**src/rtl/risc_pkg.sv**
```systemverilog
// Shared definitions for the risc control slice: instruction fields, opcodes,
// ALU encodings, FSM state encoding and the opcode class bundle.
package risc_pkg;

    localparam int OPC_HI  = 15;
    localparam int OPC_LO  = 12;
    localparam int DST_HI  = 11;
    localparam int DST_LO  = 9;
    localparam int SRCA_HI = 8;
    localparam int SRCA_LO = 6;
    localparam int SRCB_HI = 5;
    localparam int SRCB_LO = 3;
    localparam int IMM_HI  = 7;
    localparam int IMM_LO  = 0;

    localparam logic [3:0] OPC_NOP  = 4'h0;
    localparam logic [3:0] OPC_LD   = 4'h8;
    localparam logic [3:0] OPC_ST   = 4'h9;
    localparam logic [3:0] OPC_JMP  = 4'hA;
    localparam logic [3:0] OPC_BZ   = 4'hB;
    localparam logic [3:0] OPC_HALT = 4'hF;

    // ALU opcodes 1..7 pass their low three bits straight through as alu_op.
    localparam logic [2:0] ALU_NONE = 3'd0;
    localparam logic [2:0] ALU_ADD  = 3'd1;
    localparam logic [2:0] ALU_SUB  = 3'd2;
    localparam logic [2:0] ALU_AND  = 3'd3;
    localparam logic [2:0] ALU_OR   = 3'd4;
    localparam logic [2:0] ALU_XOR  = 3'd5;
    localparam logic [2:0] ALU_SHL  = 3'd6;
    localparam logic [2:0] ALU_SHR  = 3'd7;

    typedef enum logic [2:0] {
        ST_FETCH   = 3'd0,
        ST_DECODE  = 3'd1,
        ST_EXECUTE = 3'd2,
        ST_MEM     = 3'd3,
        ST_WB      = 3'd4,
        ST_HALT    = 3'd5
    } state_e;

    typedef struct packed {
        logic nop;
        logic alu;
        logic ld;
        logic st;
        logic jmp;
        logic bz;
        logic halt;
        logic illegal;
    } op_class_t;

endpackage

```
**src/rtl/risc_opdec.sv**
```systemverilog
// Combinational opcode classifier; exactly one class bit is set per opcode.
module risc_opdec
    import risc_pkg::*;
(
    input  logic [3:0] opcode,
    output op_class_t  cls
);

    always_comb begin
        cls = '0;
        case (opcode)
            OPC_NOP:                                     cls.nop     = 1'b1;
            4'h1, 4'h2, 4'h3, 4'h4, 4'h5, 4'h6, 4'h7:    cls.alu     = 1'b1;
            OPC_LD:                                      cls.ld      = 1'b1;
            OPC_ST:                                      cls.st      = 1'b1;
            OPC_JMP:                                     cls.jmp     = 1'b1;
            OPC_BZ:                                      cls.bz      = 1'b1;
            OPC_HALT:                                    cls.halt    = 1'b1;
            default:                                     cls.illegal = 1'b1;
        endcase
    end

endmodule

```
**src/rtl/risc_ctrl.sv**
```systemverilog
// Multi-cycle control FSM: fetch/decode/execute/mem/writeback sequencing,
// program counter, and registered control strobes for the datapath.
module risc_ctrl
    import risc_pkg::*;
#(
    parameter int              PC_W     = 8,
    parameter logic [PC_W-1:0] RESET_PC = '0
) (
    input  logic            clk,
    input  logic            rst,
    output logic            imem_rd,
    output logic [PC_W-1:0] pc,
    input  logic [15:0]     instr,
    input  logic            instr_vld,
    input  logic            zero_flag,
    output logic [2:0]      opnda_addr,
    output logic [2:0]      opndb_addr,
    output logic [2:0]      dst,
    output logic [2:0]      alu_op,
    output logic            reg_wr_vld,
    output logic            load_op,
    output logic            dm_rd,
    output logic            dm_wr,
    output logic            halted,
    output logic            illegal,
    output state_e          state_dbg
);

    localparam logic [PC_W-1:0] PC_ONE = 1;

    state_e          state;
    logic [15:0]     ir;
    op_class_t       cls;
    logic [PC_W-1:0] pc_inc;
    logic [PC_W-1:0] pc_imm;

    risc_opdec u_opdec (
        .opcode (ir[OPC_HI:OPC_LO]),
        .cls    (cls)
    );

    assign pc_inc    = pc + PC_ONE;
    assign pc_imm    = PC_W'(ir[IMM_HI:IMM_LO]);
    assign state_dbg = state;

    // Outputs are assigned alongside the state they belong to, so each one
    // is valid in the same cycle the FSM sits in the matching state.
    always_ff @(posedge clk) begin
        if (rst) begin
            state      <= ST_FETCH;
            pc         <= RESET_PC;
            ir         <= '0;
            imem_rd    <= 1'b1;
            opnda_addr <= '0;
            opndb_addr <= '0;
            dst        <= '0;
            alu_op     <= ALU_NONE;
            reg_wr_vld <= 1'b0;
            load_op    <= 1'b0;
            dm_rd      <= 1'b0;
            dm_wr      <= 1'b0;
            halted     <= 1'b0;
            illegal    <= 1'b0;
        end else begin
            reg_wr_vld <= 1'b0;
            load_op    <= 1'b0;
            dm_rd      <= 1'b0;
            dm_wr      <= 1'b0;
            illegal    <= 1'b0;
            case (state)
                ST_FETCH: begin
                    if (instr_vld) begin
                        ir         <= instr;
                        opnda_addr <= instr[SRCA_HI:SRCA_LO];
                        opndb_addr <= instr[SRCB_HI:SRCB_LO];
                        dst        <= instr[DST_HI:DST_LO];
                        imem_rd    <= 1'b0;
                        state      <= ST_DECODE;
                    end
                end
                ST_DECODE: begin
                    alu_op <= cls.alu ? ir[OPC_LO+2:OPC_LO] : ALU_NONE;
                    state  <= ST_EXECUTE;
                end
                ST_EXECUTE: begin
                    if (cls.alu) begin
                        reg_wr_vld <= 1'b1;
                        state      <= ST_WB;
                    end else if (cls.ld || cls.st) begin
                        dm_rd <= cls.ld;
                        dm_wr <= cls.st;
                        state <= ST_MEM;
                    end else if (cls.halt) begin
                        halted <= 1'b1;
                        state  <= ST_HALT;
                    end else begin
                        if (cls.jmp || (cls.bz && zero_flag)) begin
                            pc <= pc_imm;
                        end else begin
                            pc <= pc_inc;
                        end
                        illegal <= cls.illegal;
                        imem_rd <= 1'b1;
                        state   <= ST_FETCH;
                    end
                end
                ST_MEM: begin
                    if (cls.ld) begin
                        reg_wr_vld <= 1'b1;
                        load_op    <= 1'b1;
                        state      <= ST_WB;
                    end else begin
                        pc      <= pc_inc;
                        imem_rd <= 1'b1;
                        state   <= ST_FETCH;
                    end
                end
                ST_WB: begin
                    pc      <= pc_inc;
                    imem_rd <= 1'b1;
                    state   <= ST_FETCH;
                end
                ST_HALT: begin
                    state <= ST_HALT;
                end
                default: begin
                    imem_rd <= 1'b1;
                    state   <= ST_FETCH;
                end
            endcase
        end
    end

endmodule

```
**config.mk**
```make
export PLATFORM = ihp-sg13g2
export DESIGN_NAME = risc_ctrl
export DESIGN_NICKNAME = d
export VERILOG_FILES = /design/src/rtl/risc_pkg.sv /design/src/rtl/risc_opdec.sv /design/src/rtl/risc_ctrl.sv
export SDC_FILE = /design/constraint.sdc
export NUM_CORES = 1
export LEC_CHECK = 0
export BUFFER_PORTS_ARGS = -buffer_cell sg13g2_buf_2
export CAP_MARGIN = 0
export CELL_PAD_IN_SITES_DETAIL_PLACEMENT = 0
export CELL_PAD_IN_SITES_GLOBAL_PLACEMENT = 2
export CORE_MARGIN = 22
export CORE_UTILIZATION = 25
export DETAILED_ROUTE_END_ITERATION = 6
export PLACE_DENSITY_LB_ADDON = 0.1
export SYNTH_ARGS = -nofsm -noshare
export SYNTH_HDL_FRONTEND = slang
export SYNTH_HIERARCHICAL = 1
export SYNTH_SLANG_ARGS = --single-unit
```
**constraint.sdc**
```tcl
create_clock -name clk -period 1.57 [get_ports clk]
set_clock_uncertainty 0.05 [all_clocks]
set_input_delay 0.314 -clock clk [delete_from_list [all_inputs] [get_ports clk]]
set_output_delay 0.314 -clock clk [all_outputs]
set_load 0.05 [all_outputs]
```
==> flow_summary_export.csv, run 1 <==
group,metric,value,unit
floorplanning,die_h,166.3,um
sta,tightest_slew,0.2404,ns
synth,avgSynthCellArea,15.38,sq um
grt,antenna_found_initial,0,
detailed_routing,drtIter0Drc,64,
synth,synth_area,0.003738,sq mm
placement,dpl.cell_count,326,
cts,clk_latency,0.23,ns
placement,placed_area,0.004373,sq mm
sta,max-slew-margin-rel,90.41,%
detailed_routing,vias,1800,
cts,cts-buffers-inserted,9,
sta,min_period,1.385,ns
hold_path,hold_path_class,"input pin to register",
critical_path,slowest_delay,0.23,ns
detailed_routing,via_per_inst,5.325,
floorplanning,dieWidth,166.3,um
critical_path,worst-endpoint-arrival,1.45,ns
power_and_ir_drop,power_density,453.2,mW/mm^2
finish,utilization,30.65,%
critical_path,crit_path_end_kind,"register",
grt,grt_pass1_vias,1953,
cts,path_clk_slew,0.05,ns
cts,cts_resized,0,
critical_path,cp_cell_sequence,"nor3_2, and2_1, nor4_2, o21ai_1, nand2b_2, buf_1, a21oi_1, a21o_1",
cts,clockBufferDepth,2,
sta,slew_viol_final,0,
floorplanning,core_area,0.01475,sq mm
synth,synth_cells,243,
finish,layout.nets,357,
critical_path,required,1.64,ns
placement,gp_congestion,0.4935,
sta,rsz0062_at_grt,"false",
detailed_routing,wl,8.623,mm
critical_path,crit_buf_inv,1,
detailed_routing,drtPass1Iterations,4,
critical_path,crit_fanout,8,
placement,port_buffers,49,
detailed_routing,wl_per_cell,25.51,um
placement,hpwl,6.667,mm
finish,antennaDiodeCount,0,
floorplanning,tapCellCount,0,
finish,final_area,0.004520,sq mm
sta,drv_fanout,0,
floorplanning,dieArea,0.02765,sq mm
detailed_routing,antenna_left,0,
floorplanning,io_pins,50,
finish,drive_above_1_share,19.82,%
cts,post-cts-setup-buffer-count,0,
cts,tritoncts,"built",
cts,cts_hold_buf,0,
sta,fin_tns_setup,0,ns
synth,yosysWarnings,4,
critical_path,slowest_stage,"dfrbpq_1",
finish,area_growth,20.92,%
critical_path,crit_type,"register to register",
cts,h-tree-depth,3,
flow_run,cap_violations,0,
sta,finalCritPeriodShare,88.24,%
cts,root_buffer,"buf_4",
grt,grt_pass1_wl,13.28,mm
cts,cts.sinks,37,
grt,grt_use_total,4.400,%
grt,grt_overflow_total,0,
floorplanning,initial_core_util,25.34,%
critical_path,timing.critical_path.from_type,"register",
finish,instances_no_fill,338,
sta,setup_viol,0,
sta,holdWs,0.2016,ns
power_and_ir_drop,p_leak,645.5,nW
detailed_routing,route.detailed.drc,0,
power_and_ir_drop,max-vdd-ir-drop,5.317,mV
critical_path,critPathTopFamily,"simple AND/OR/NAND/NOR gates",
status,status,"complete, no violations",
grt,grt_max_degree,9,
floorplanning,fp-row-count,32,
sta,fmax,0.7219,GHz
sta,report.final.hold_viol_count,0,
-- report_power, final --
group	internal, mW	total, mW	switching, mW
sequential	1.32	1.35	0.0250
combinational	0.0850	0.248	0.163
clock	0.216	0.453	0.236
total	1.62	2.05	0.424
-- layout by cell type, fill, tap and decap left out, types with 2 or more instances in the layout --
cell / count
nand4_1: 2
buf_2: 50
buf_1: 17
nor3_1: 9
nand3_1: 5
nor2_1: 14
and3_1: 2
nor2b_1: 6
nand2b_1: 3
dfrbpq_1: 37
nand2_1: 49
buf_4: 9
a21o_1: 9
and2_1: 8
nand2b_2: 2
tiehi: 37
or2_1: 2
inv_1: 12
o21ai_1: 16
a21oi_1: 32
mux2_1: 7
-- layout make-up --
cell class,instances,area (sq um)
inverters,9,48.99
fillers,1036,10230
clock buffers,9,130.6
clock inverters,3,16.33
flip-flops and latches,37,1813
repair buffers,68,600.6
multi-input cells,175,1642
tie cells,37,268.5
-- state kept, by name (all words and copies together), names as in the netlist, 2 cells and up --
| register | count |
|---|---|
| ir | 10 |
| pc | 8 |
| alu_op | 3 |
| state_dbg | 3 |
| dst | 2 |
| opnda_addr | 2 |
| opndb_addr | 2 |
-- worst register-to-register path, delay by kind of cell, from the launching register on --
family,cells,stage delay [ns]
AO/OA/AOI/OAI,3,0.30
buffers and inverters,1,0.12
flip-flops,1,0.23
AND/OR/NAND/NOR,4,0.57
-- layer usage --
metal	wire, um	GRT usage [%]	part of all wire (%)	up-vias
Metal4	42	0	0.49	2
Metal1	-	-	-	988
Metal5	1	0	0.012	-
Metal3	4086	7.499	47	9
Metal2	4493	10.42	52	801
-- stage by stage --
step	power [mW]	worst slack, ns
after global routing	2.162	0.05058
after global placement	1.618	0.2233
after detailed placement	1.616	0.1880
after CTS	2.088	0.1799
final	2.048	0.1847
after floorplan	1.531	0.2344
-- worst paths after layout --
path	start	to	slack, ns	cells past startpoint
hold reg to reg	alu_op[1]	alu_op[1]	0.25	2
setup reg to reg	ir[14]	pc[4]	0.18	8
hold / removal	instr[15]	ir[15]	0.20	3
setup / recovery	ir[14]	pc[4]	0.18	8
Power figures use the tool's default switching activity.
==> run 2: changes to the inputs <==
--- a/config.mk
+++ b/config.mk
@@ -10,7 +10,7 @@
 export CELL_PAD_IN_SITES_DETAIL_PLACEMENT = 0
 export CELL_PAD_IN_SITES_GLOBAL_PLACEMENT = 2
 export CORE_MARGIN = 22
-export CORE_UTILIZATION = 25
+export CORE_UTILIZATION = 35
 export DETAILED_ROUTE_END_ITERATION = 6
 export PLACE_DENSITY_LB_ADDON = 0.1
 export SYNTH_ARGS = -nofsm -noshare
==> run 2 against run 1 <==
Compared with the run above: global-route usage is 0.45 points higher; maximum frequency is 0.23% lower; sequential share of layout area is 0.28 points higher; sequential power hardly changed; clock power is 4% lower; die area is 21% lower; worst hold slack better by 0.0020 ns; design area is 0.68% lower; highest routed layer is now Metal4.
==> flow_summary_export.csv, run 2 (synthesized netlist as in run 1, its figures left out) <==
group,metric,value,unit
finish,top_regs,"ir x10, pc x8",
cts,cts_hold_buf,0,
placement,port_buffers,49,
placement,hpwl,5.863,mm
grt,antenna_found_initial,0,
sta,tightest_slew,0.2193,ns
detailed_routing,drtPass1Iterations,4,
sta,finalCritPeriodShare,88.44,%
detailed_routing,via_per_inst,5.125,
cts,cts_resized,0,
power_and_ir_drop,max-vdd-ir-drop,3.830,mV
sta,report.final.hold_viol_count,0,
placement,gp_congestion,0.5017,
detailed_routing,metal2_length,3.848,mm
critical_path,r2r_start,"ir[13]",
sta,drv_fanout,0,
sta,slew_viol_final,0,
finish,antennaDiodeCount,0,
floorplanning,fp-row-count,27,
detailed_routing,antenna_left,0,
detailed_routing,route.detailed.drc,0,
sta,min_period,1.388,ns
critical_path,crit_fanout,8,
critical_path,r2r_setup_slack,0.18,ns
finish,area_growth,20.10,%
floorplanning,dieWidth,147.3,um
hold_path,holdPathEnd,"ir[12]",
grt,grt_use_total,4.846,%
detailed_routing,wl,7.389,mm
critical_path,crit_path_end_kind,"register",
finish,final_area,0.004489,sq mm
sta,fin_tns_setup,0,ns
cts,cts.sinks,37,
cts,cts-buffers-inserted,9,
grt,grt_pass1_wl,11.45,mm
detailed_routing,wl_per_cell,21.99,um
sta,rsz0062_at_grt,"false",
hold_path,hold_path_class,"input pin to register",
sta,max-slew-margin-rel,91.25,%
floorplanning,tapCellCount,0,
critical_path,required,1.63,ns
flow_run,cap_violations,0,
cts,clk_latency,0.23,ns
cts,post-cts-setup-buffer-count,0,
grt,grt_max_degree,9,
finish,largest_register_ffs,10,
power_and_ir_drop,p_leak,387.9,nW
status,status,"complete, no violations",
placement,placed_area,0.004342,sq mm
cts,clockBufferDepth,2,
finish,drive_above_1_share,19.64,%
hold_path,holdPathStages,3,
detailed_routing,drtIter0Drc,68,
grt,grt_overflow_total,0,
critical_path,crit_type,"register to register",
floorplanning,io_pins,50,
finish,final_cell_mix,"50 x buf_2, 49 x nand2_1, 37 x dfrbpq_1, 37 x tiehi, 32 x a21oi_1",
critical_path,reg2regPathDepth,8,
finish,ff_latch_area,0.001813,sq mm
floorplanning,die_h,147.3,um
hold_path,min_from,"instr[12]",
finish,multi_input_area,0.001642,sq mm
cts,h-tree-depth,3,
sta,setup_viol,0,
finish,final_common_cell,"buf_2",
cts,path_clk_slew,0.04,ns
grt,grt_pass1_vias,1886,
detailed_routing,top_layer_used,"Metal4",
finish,fillers,703,
floorplanning,core_area,0.01053,sq mm
critical_path,worst-endpoint-arrival,1.45,ns
detailed_routing,vias,1722,
cts,root_buffer,"buf_4",
power_and_ir_drop,power_density,449.8,mW/mm^2
finish,regMostFlops,"ir",
critical_path,r2r_end,"pc[5]",
floorplanning,dieArea,0.02171,sq mm
floorplanning,initial_core_util,35.49,%
finish,layout.nets,355,
detailed_routing,dr_wl_metal3,3.530,mm
critical_path,timing.critical_path.from_type,"register",
cts,tritoncts,"built",
sta,fmax,0.7202,GHz
detailed_routing,wl_metal4,10,um
sta,holdWs,0.2035,ns
[run 2: changes by cell type in the layout (fill, tap and decap cells not counted), sizes merged]
cell / previous run / this run
buf: 77 / 75
[run 2: per-stage QoR]
step	total power, mW	cells	setup slack, ns	util (%)
4_1_cts	2.040	336	0.1862	42.62
2_1_floorplan	1.531	279	0.2344	-
5_1_grt	2.108	336	0.05647	42.62
3_5_place_dp	1.600	324	0.2089	41.22
3_3_place_gp	1.600	324	0.2259	41.22
6_report	2.019	336	0.1815	42.62
[run 2: worst max path at each step]
stage	from	to
after CTS	ir[13]	pc[5]
after floorplan	state_dbg[1]	pc[7]
after global routing	ir[13]	pc[5]
after detailed placement	ir[13]	pc[5]
final	ir[13]	pc[5]
after global placement	ir[12]	pc[0]
[run 2: critical path: stages, from the launching register on]
cell and delay, ns:
dfrbpq_1 0.24, nor3_2 0.12, and2_1 0.21, nor4_2 0.09, o21ai_1 0.14, nand2b_2 0.12, buf_1 0.13, a21oi_1 0.09
a21o_1 0.08
[run 2: routing by layer]
metal	global-route usage, %	up-vias
Metal1	-	981
Metal2	11.31	737
Metal3	8.400	4
Metal4	0	0
Metal5	0	-
[run 2: final cells by class]
type / instances / share of cell area [%]
repair buffers: 66 / 12.69
flip-flops and latches: 37 / 40.38
tie cells: 37 / 5.982
clock inverters: 3 / 0.3638
inverters: 9 / 1.091
clock buffers: 9 / 2.910
multi-input cells: 175 / 36.58
[run 2: where the power goes]
group / internal (mW) / switching, mW
logic: 0.0789 / 0.155
registers: 1.32 / 0.0247
clock network: 0.216 / 0.221
